### src/rtl/rv32_pkg.sv
// Shared writeback-stage types: result-select codes, load funct3 codes, FSM states.
// Latency: n/a (types and constants only).
// Backpressure: n/a.
package rv32_pkg;

  // Result source for non-load instructions; code 2'b11 is treated as ALU.
  typedef enum logic [1:0] {
    WB_ALU = 2'b00,
    WB_PC4 = 2'b01,
    WB_IMM = 2'b10
  } wb_sel_e;

  // Load size/sign encodings carried in funct3.
  localparam logic [2:0] F3_LB  = 3'b000;
  localparam logic [2:0] F3_LH  = 3'b001;
  localparam logic [2:0] F3_LW  = 3'b010;
  localparam logic [2:0] F3_LBU = 3'b100;
  localparam logic [2:0] F3_LHU = 3'b101;

  typedef enum logic {
    IDLE      = 1'b0,
    WAIT_LOAD = 1'b1
  } wb_state_e;

endpackage

### src/rtl/load_formatter.sv
// Extracts and extends the addressed byte/half of an aligned load word.
// Latency: purely combinational.
// Backpressure: none.
module load_formatter
  import rv32_pkg::*;
#(
  parameter int Data_Width = 32
) (
  input  logic [2:0]            funct3,
  input  logic [1:0]            offset,
  input  logic [Data_Width-1:0] word,
  output logic [Data_Width-1:0] data
);

  logic [7:0]  sel_byte;
  logic [15:0] sel_half;

  // Pick the byte and half addressed by the low address bits.
  always_comb begin
    sel_byte = word[7:0];
    case (offset)
      2'd0: sel_byte = word[7:0];
      2'd1: sel_byte = word[15:8];
      2'd2: sel_byte = word[23:16];
      2'd3: sel_byte = word[31:24];
      default: sel_byte = word[7:0];
    endcase
    sel_half = offset[1] ? word[31:16] : word[15:0];
  end

  // Sign- or zero-extend by load type; unknown codes pass the whole word.
  always_comb begin
    data = word;
    case (funct3)
      F3_LB:   data = {{(Data_Width-8){sel_byte[7]}}, sel_byte};
      F3_LBU:  data = {{(Data_Width-8){1'b0}}, sel_byte};
      F3_LH:   data = {{(Data_Width-16){sel_half[15]}}, sel_half};
      F3_LHU:  data = {{(Data_Width-16){1'b0}}, sel_half};
      default: data = word;
    endcase
  end

endmodule

### src/rtl/writeback_stage.sv
// Writeback stage: selects/format results and drives one registered RF write per commit.
// Latency: 1 cycle for non-loads; loads commit the cycle after dmem_rvalid.
// Backpressure: in_ready drops while a load is outstanding; a stalled load times out.
module writeback_stage
  import rv32_pkg::*;
#(
  parameter int Data_Width   = 32,
  parameter int AddrRegWidth = 5,
  parameter int Load_Timeout = 255
) (
  input  logic                    clk,
  input  logic                    rst,
  input  logic                    in_valid,
  output logic                    in_ready,
  input  logic                    reg_write,
  input  logic                    mem_read,
  input  logic [1:0]              wb_sel,
  input  logic [2:0]              funct3,
  input  logic [AddrRegWidth-1:0] rd,
  input  logic [Data_Width-1:0]   alu_result,
  input  logic [Data_Width-1:0]   pc_plus4,
  input  logic [Data_Width-1:0]   imm,
  input  logic                    dmem_rvalid,
  input  logic [Data_Width-1:0]   dmem_rdata,
  output logic                    rf_en,
  output logic [AddrRegWidth-1:0] rf_rd,
  output logic [Data_Width-1:0]   rf_data,
  output logic                    pend_valid,
  output logic [AddrRegWidth-1:0] pend_rd,
  output logic                    load_fault,
  output logic [31:0]             retire_count
);

  // Last WAIT_LOAD cycle index (counter value) before the load is abandoned.
  localparam logic [7:0] TMO_LAST = 8'(Load_Timeout - 1);

  wb_state_e               state_q, state_d;
  logic [7:0]              cnt_q, cnt_d;
  logic [AddrRegWidth-1:0] ld_rd_q;
  logic [2:0]              ld_f3_q;
  logic [1:0]              ld_off_q;
  logic                    ld_we_q;

  logic                    latch_load;
  logic                    commit;
  logic                    write_d;
  logic                    fault_d;
  logic [AddrRegWidth-1:0] rd_d;
  logic [Data_Width-1:0]   data_d;
  logic [Data_Width-1:0]   sel_data;
  logic [Data_Width-1:0]   fmt_data;

  load_formatter #(
    .Data_Width(Data_Width)
  ) u_fmt (
    .funct3 (ld_f3_q),
    .offset (ld_off_q),
    .word   (dmem_rdata),
    .data   (fmt_data)
  );

  assign in_ready   = (state_q == IDLE);
  assign pend_valid = (state_q == WAIT_LOAD);
  assign pend_rd    = ld_rd_q;

  // Result mux for non-load instructions.
  always_comb begin
    sel_data = alu_result;
    case (wb_sel)
      WB_PC4:  sel_data = pc_plus4;
      WB_IMM:  sel_data = imm;
      default: sel_data = alu_result;
    endcase
  end

  // Next-state and commit decisions; rf index/data only move when a write happens.
  always_comb begin
    state_d    = state_q;
    cnt_d      = cnt_q;
    latch_load = 1'b0;
    commit     = 1'b0;
    write_d    = 1'b0;
    fault_d    = 1'b0;
    rd_d       = rf_rd;
    data_d     = rf_data;
    case (state_q)
      IDLE: begin
        if (in_valid) begin
          if (mem_read) begin
            state_d    = WAIT_LOAD;
            cnt_d      = '0;
            latch_load = 1'b1;
          end else begin
            commit  = 1'b1;
            write_d = reg_write && (rd != '0);
            if (write_d) begin
              rd_d   = rd;
              data_d = sel_data;
            end
          end
        end
      end
      WAIT_LOAD: begin
        cnt_d = cnt_q + 8'd1;
        // Data arriving on the final allowed cycle still wins over the timeout.
        if (dmem_rvalid) begin
          state_d = IDLE;
          commit  = 1'b1;
          write_d = ld_we_q && (ld_rd_q != '0);
          if (write_d) begin
            rd_d   = ld_rd_q;
            data_d = fmt_data;
          end
        end else if (cnt_q == TMO_LAST) begin
          state_d = IDLE;
          fault_d = 1'b1;
        end
      end
      default: state_d = IDLE;
    endcase
  end

  // FSM state register.
  always_ff @(posedge clk) begin
    if (rst) state_q <= IDLE;
    else     state_q <= state_d;
  end

  // Registered write port, fault pulse, load context and retire counter.
  always_ff @(posedge clk) begin
    if (rst) begin
      cnt_q        <= '0;
      ld_rd_q      <= '0;
      ld_f3_q      <= '0;
      ld_off_q     <= '0;
      ld_we_q      <= 1'b0;
      rf_en        <= 1'b0;
      rf_rd        <= '0;
      rf_data      <= '0;
      load_fault   <= 1'b0;
      retire_count <= '0;
    end else begin
      cnt_q      <= cnt_d;
      rf_en      <= write_d;
      rf_rd      <= rd_d;
      rf_data    <= data_d;
      load_fault <= fault_d;
      if (latch_load) begin
        ld_rd_q  <= rd;
        ld_f3_q  <= funct3;
        ld_off_q <= alu_result[1:0];
        ld_we_q  <= reg_write;
      end
      if (commit) retire_count <= retire_count + 32'd1;
    end
  end

endmodule

### config.mk
export PLATFORM = asap7
export DESIGN_NAME = writeback_stage
export DESIGN_NICKNAME = d
export VERILOG_FILES = /design/src/rtl/rv32_pkg.sv /design/src/rtl/load_formatter.sv /design/src/rtl/writeback_stage.sv
export SDC_FILE = /design/constraint.sdc
export NUM_CORES = 1
export LEC_CHECK = 0
export BUFFER_PORTS_ARGS = -buffer_cell BUFx2_ASAP7_75t_R
export CAP_MARGIN = 15
export CORE_UTILIZATION = 55
export CORNER = WC
export CTS_CLUSTER_SIZE = 20
export DETAILED_ROUTE_END_ITERATION = 12
export GPL_ROUTABILITY_DRIVEN = 0
export PLACE_DENSITY = 0.93
export SETUP_SLACK_MARGIN = 20.0
export SLEW_MARGIN = 30
export SYNTH_ARGS = -nofsm -noshare
export SYNTH_HDL_FRONTEND = slang
export SYNTH_SLANG_ARGS = --single-unit
### constraint.sdc
# times in ps, capacitances in fF
create_clock -name clk -period 676 [get_ports clk]
set_input_delay 135.2 -clock clk [delete_from_list [all_inputs] [get_ports clk]]
set_output_delay 135.2 -clock clk [all_outputs]
set_load 2 [all_outputs]
# Word level (Yosys, flattened, before mapping)
# Cells that the tools add are included.
# word_totals
mem_count	0
ramBits	0
wordCells	72
latchBits	0
inputBits	144
output_inout_bits	78
register_bits	91
romBits	0
# op_classes
bitwise_logic	1
reduce_logical	9
shift	0
n_lt_le_gt_ge	0
addsub	2
n_eq_ne	15
n_div	0
n_mux	34
multipliers	0
# op_table
cell	n
$mux 32	5
$pmux 32 s2	2
$pmux 32 s4	1
$add 32x1->32 const B	1
$pmux 8 s4	1
$mux 5	5
$mux 16	1
$mux 8	2
$pmux 8 s2	1
$mux 1	12
$pmux 5 s2	1
$reduce_bool 5->1	2
$add 8x1->8 const B	1
$eq 8x8->1 const B	1
$eq 2x2->1 const B	3
$eq 3x3->1 const B	2
$ne 2x1->1 const B	3
$ne 2x2->1 const B	3
$pmux 1 s2	3
$reduce_and 5->1	1
$eq 2x1->1 const B	2
$eq 3x1->1 const B	1
$logic_not 3->1	1
$reduce_or 3->1	1
other kinds (4)	5

# Logic depth before layout (Yosys ltp)
# logic_depth
word_depth	6
ltp_mapped	9
mapped_depth_nobuf	6

# Modules after synthesis
# Synthesis repeated with hierarchy kept, for this count alone.
# unflattened
cells_unflattened	856
hier_area_um2	95.266
# by_module_without_submodules
module	n_inst	area_each_um2	seq_area_each_um2	cells_per_inst
writeback_stage	1	84.535	26.536	765
load_formatter	1	10.731	0.000	91

# Least setup slack after synthesis
# OpenSTA, ideal clock, no wires.
# synth_timing
path_kind	input port to flip-flop
start	input wb_sel[1]
end	register rf_data[22]
arrival_ps	447.2
required_ps	647.1
setup_ps	28.9
path_buffers	3
slack_ps	200.0
cell_stages	9
cell_sequence	BUFx3 -> INVx3 -> BUFx3 -> BUFx2 -> NAND2x1 -> OA211x2 -> OAI21x1 -> OA211x2 -> AO21x1
# synth_between
elab_chain_cells	6
elab_cells_between_ends	7
classes_between	eq/ne: 2; mux: 5
# synth_rtl
item	line_no	source
start: declaration	writeback_stage.sv:17	input logic [1:0] wb_sel,
$eq 2x2->1 / $eq 2x1->1 (equally long branches)	writeback_stage.sv:69	case (wb_sel)
$pmux 32 s2 (*)	writeback_stage.sv:69	
$mux 32 (*)	writeback_stage.sv:96	if (write_d) begin
$mux 32 (*)	writeback_stage.sv:89	if (mem_read) begin
$mux 32 (*)	writeback_stage.sv:88	if (in_valid) begin
$pmux 32 s2 (*)	writeback_stage.sv:86	case (state_q)
end signal: assignment	writeback_stage.sv:146	rf_data <= data_d;
end: declaration	writeback_stage.sv:27	output logic [Data_Width-1:0] rf_data,
# Mark *: on every way between the ends. The rest lies on a longest branch, timed or not. The select of a mux whose other input is x is not followed.
# A chain may end at the register's enable or synchronous reset.

# Worst setup path after layout
# layout_timing
start	register state_q, in the netlist pend_valid
end	register rf_data[13]
# layout_between
elab_chain_cells	3
elab_cells_between_ends	8
classes_between	eq/ne: 5; mux: 1; bitwise: 1; reduce/logical: 1
# layout_rtl
item	line_no	source
start: declaration	writeback_stage.sv:37	wb_state_e state_q, state_d;
start signal: assignment	writeback_stage.sv:126	else state_q <= state_d;
$not 1->1 (no line)	-	
$ne 2x1->1 (no line) / $ne 2x2->1 (equally long branches)	-	
$reduce_and 5->1 (no line)	-	
# Several ways; a longest one is shown, not always the timed one.

==> key figures <==
Status
  • Status: complete, no violations

Placed design
  • Placed inst area: 105 um2
  • HPWL Detailed: 1.81 mm
  • PortBufs: around 220

Flow run
  • Max Cap Viol: 0

Floorplanning
  • Die span in y: approximately 15 um
  • DIE WIDTH: 14.8 um
  • Core area: 162 um2
  • Ports: 222
  • Initial cell density of the core: 0.557
  • Cell Rows: between 40 and 50
  • Die area: 220 um2

Timing
  • FMAX: between 1500 and 2000 MHz
  • Tightest Pin Transition: a little over 200 ps
  • Slew HR: 0.362
  • Setup TNS: 0 ps
  • RSZ-0062 raised after global routing: false
  • Final hold vios: 0
  • Endpoints failing setup: 0
  • Fin crit share: 0.817
  • Tmin final: 552 ps
  • Clock skew: around 8 ps
  • Slew Viols, Final: 0

Final layout
  • Share of layout cells above drive strength 1: 0.475
  • Finished Cell Area: 107 um2
  • Antenna Diode Count: 0
  • Final nets: 1116
  • Area Overhead vs Synth: 18.3%

Routing
  • DR vias: 8165
  • Vias/cell: around 7.6
  • Final WL: 2.31 mm
  • Post-DRT Antenna Nets: 0
  • TritonRoute pass-1 iters: 4
  • DR WL/cell: 2.15 um
  • Number of DRC markers in iteration 0: about 250
  • Drt drc: 0

Worst setup path
  • CP Data Required Time: 751 ps
  • Max incr delay on CP: ~100 ps
  • Crit path kind: register to register
  • Critical Path AT: 627 ps
  • Kind of end point of the critical path: register
  • Slowest-stage cell, CP: BUFx3
  • Crit-path cells: BUFx3 -> AND4x1 -> AOI22x1 -> BUFx2 -> OR4x1 -> INVx1 -> AO32x1
  • CP max FO: 37
  • Startpoint types: register

Synth
  • Synth warn: 1
  • Post-Syn Area: 90.5 um2
  • Synthesized-area fraction occupied by adder cells: 0
  • Post-synthesis compound-gate area fraction: 0.295
  • Synth Instances: 796
  • XOR/XNOR share of the synthesized area: 0.0483
  • Largest family of logic cells by synthesized area: compound AO/OA/AOI/OAI gates
  • Yosys reg bits: approximately 90
  • Post-synthesis sequential area ratio: 0.293
  • Post-synth ARST share: 0
  • Avg Cell Area, Syn: between 0.1 and 0.15 um2
  • Syn nets: 940
  • Synth unique cells: 36
  • Ys flop type: DFFHQNx1
  • Area share of and/or/nand/nor cells after synthesis: 0.244

Min path
  • Hold crit path type: input pin to register

Clocking
  • CTS Sinks: between 90 and 100
  • # Post-CTS Setup Buffers: 0
  • Max Root-Sink Buffers: 2
  • Skew-Pair Late Insertion Delay: around 98 ps
  • CTS tree: done
  • Reg clk slew, reported paths: 45 ps
  • Total CTS buffers: 9
  • CTS-repair resized insts: 0
  • Htree depth: 3
  • Cts hold-fix bufs: 0
  • CTS root buf: BUFx4

Pwr
  • Power per cell area: 2590 nW/um2
  • Leakage power: 1.38 uW
  • Worst VDD drop: 1030 uV

Global route
  • Overall Global Routing Usage: 0.124
  • Largest net degree at the start of global routing: 45
  • Overflow after GRT: 0
  • Vias in the first global route: 7322
  • First-pass GRT wire length: 3.57 mm
-- power by group --
group / leakage (uW) / internal [uW] / switching (uW)
clock network: 0.0271 / 28.0 / 45.4
registers: 0.235 / 130 / 2.44
logic: 1.12 / 36.6 / 33.7
total: 1.38 / 195 / 81.5
-- cells in the final DEF, fill, tap and decap left out, types with 14 or more instances in the layout --
cell type	netlist	final
OR4x1	25	25
AND3x1	17	17
OAI21x1	26	26
BUFx2	67	232
OA21x2	15	15
AO221x1	14	14
XNOR2x2	20	20
NAND2x1	66	66
INVx1	121	120
OR3x1	34	34
AO21x1	70	70
OR2x2	20	20
DFFHQNx1	91	90
AND2x2	53	53
OA211x2	88	88
-- logic make-up (layout without fill, tap and decap cells) --
| kind of cell | count (synthesis) | after routing |
|---|---|---|
| and+or+nand+nor | 242 | 242 |
| AOI/OAI and AO/OA | 240 | 240 |
| buffers and inverters | 196 | 377 |
| DFF | 91 | 91 |
| xor gates and xnor gates | 27 | 27 |
-- synth_stat cells (2+ instances only) --
cell / n / share of area
AND2x2: 53 / 0.051
AND2x4: 2 / 0.0032
AND3x1: 17 / 0.016
AO21x1: 70 / 0.068
AO221x1: 14 / 0.023
AO22x1: 6 / 0.0087
AO32x1: 10 / 0.013
AOI21x1: 5 / 0.0064
BUFx2: 67 / 0.054
BUFx3: 4 / 0.0039
DFFHQNx1: 91 / 0.29
INVx1: 121 / 0.058
INVx2: 2 / 0.0013
NAND2x1: 66 / 0.064
NOR2x1: 11 / 0.011
OA211x2: 88 / 0.11
OA21x2: 15 / 0.017
OAI21x1: 26 / 0.034
OR2x2: 20 / 0.019
OR3x1: 34 / 0.033
OR4x1: 25 / 0.028
OR5x1: 11 / 0.014
XNOR2x1: 3 / 0.0058
XNOR2x2: 20 / 0.035
XOR2x2: 4 / 0.0071
-- flip-flops by register name, indices dropped and copies added, names as in the netlist --
name	cells
cnt_q	8
rf_en	1
load_fault	1
ld_off_q	2
rf_rd	5
retire_count	32
rf_data	32
pend_rd	5
ld_we_q	1
ld_f3_q	3
pend_valid	1
-- worst max-delay path: cells and delay by family, from the launching register on --
kind / cells / cell delay [ps]
and+or+nand+nor: 2 / 149
DFF: 1 / 95
AOI/OAI and AO/OA: 2 / 92
buffers and inverters: 3 / 191
-- layer usage --
| metal | global-route usage | vias up | routed length, um |
|---|---|---|---|
| M4 | 0.0465 | 171 | 334 |
| M5 | 0.0736 | 6 | 207 |
| M3 | 0.224 | 736 | 1020 |
| M2 | 0.267 | 4173 | 749 |
| M6 | 0 | 6 | 0 |
| M7 | 0 | - | 0 |
| M1 | - | 3073 | - |
-- per-stage QoR --
stage	power, uW	util	std cells	hold WS (ps)	setup slack [ps]
6_report	277	0.659	1071	66.8	124
2_1_floorplan	189	-	796	80.2	200
3_5_place_dp	208	0.647	1053	85.1	124
4_1_cts	276	0.657	1069	64.4	127
5_1_grt	284	0.659	1071	59.5	109
3_3_place_gp	208	0.647	1053	82.7	133
-- worst paths after layout --
path	startpoint	endpoint	slack [ps]	cells after the start
hold / removal	rd[3]	pend_rd[3]	67	2
hold reg to reg	retire_count[8]	retire_count[8]	86	1
setup reg to reg	pend_valid	rf_data[13]	124	7
setup / recovery	pend_valid	rf_data[13]	124	7
-- layout make-up --
type	count	area, um2
clock buffer	11	1.20
tap	94	2.74
timing repair buffer	237	17.6
inverter	124	5.50
clock inverter	5	0.437
fill	855	55.3
sequential	91	26.6
multi-input combinational	509	53.1
Note: power is estimated with default switching activity, not from simulation.
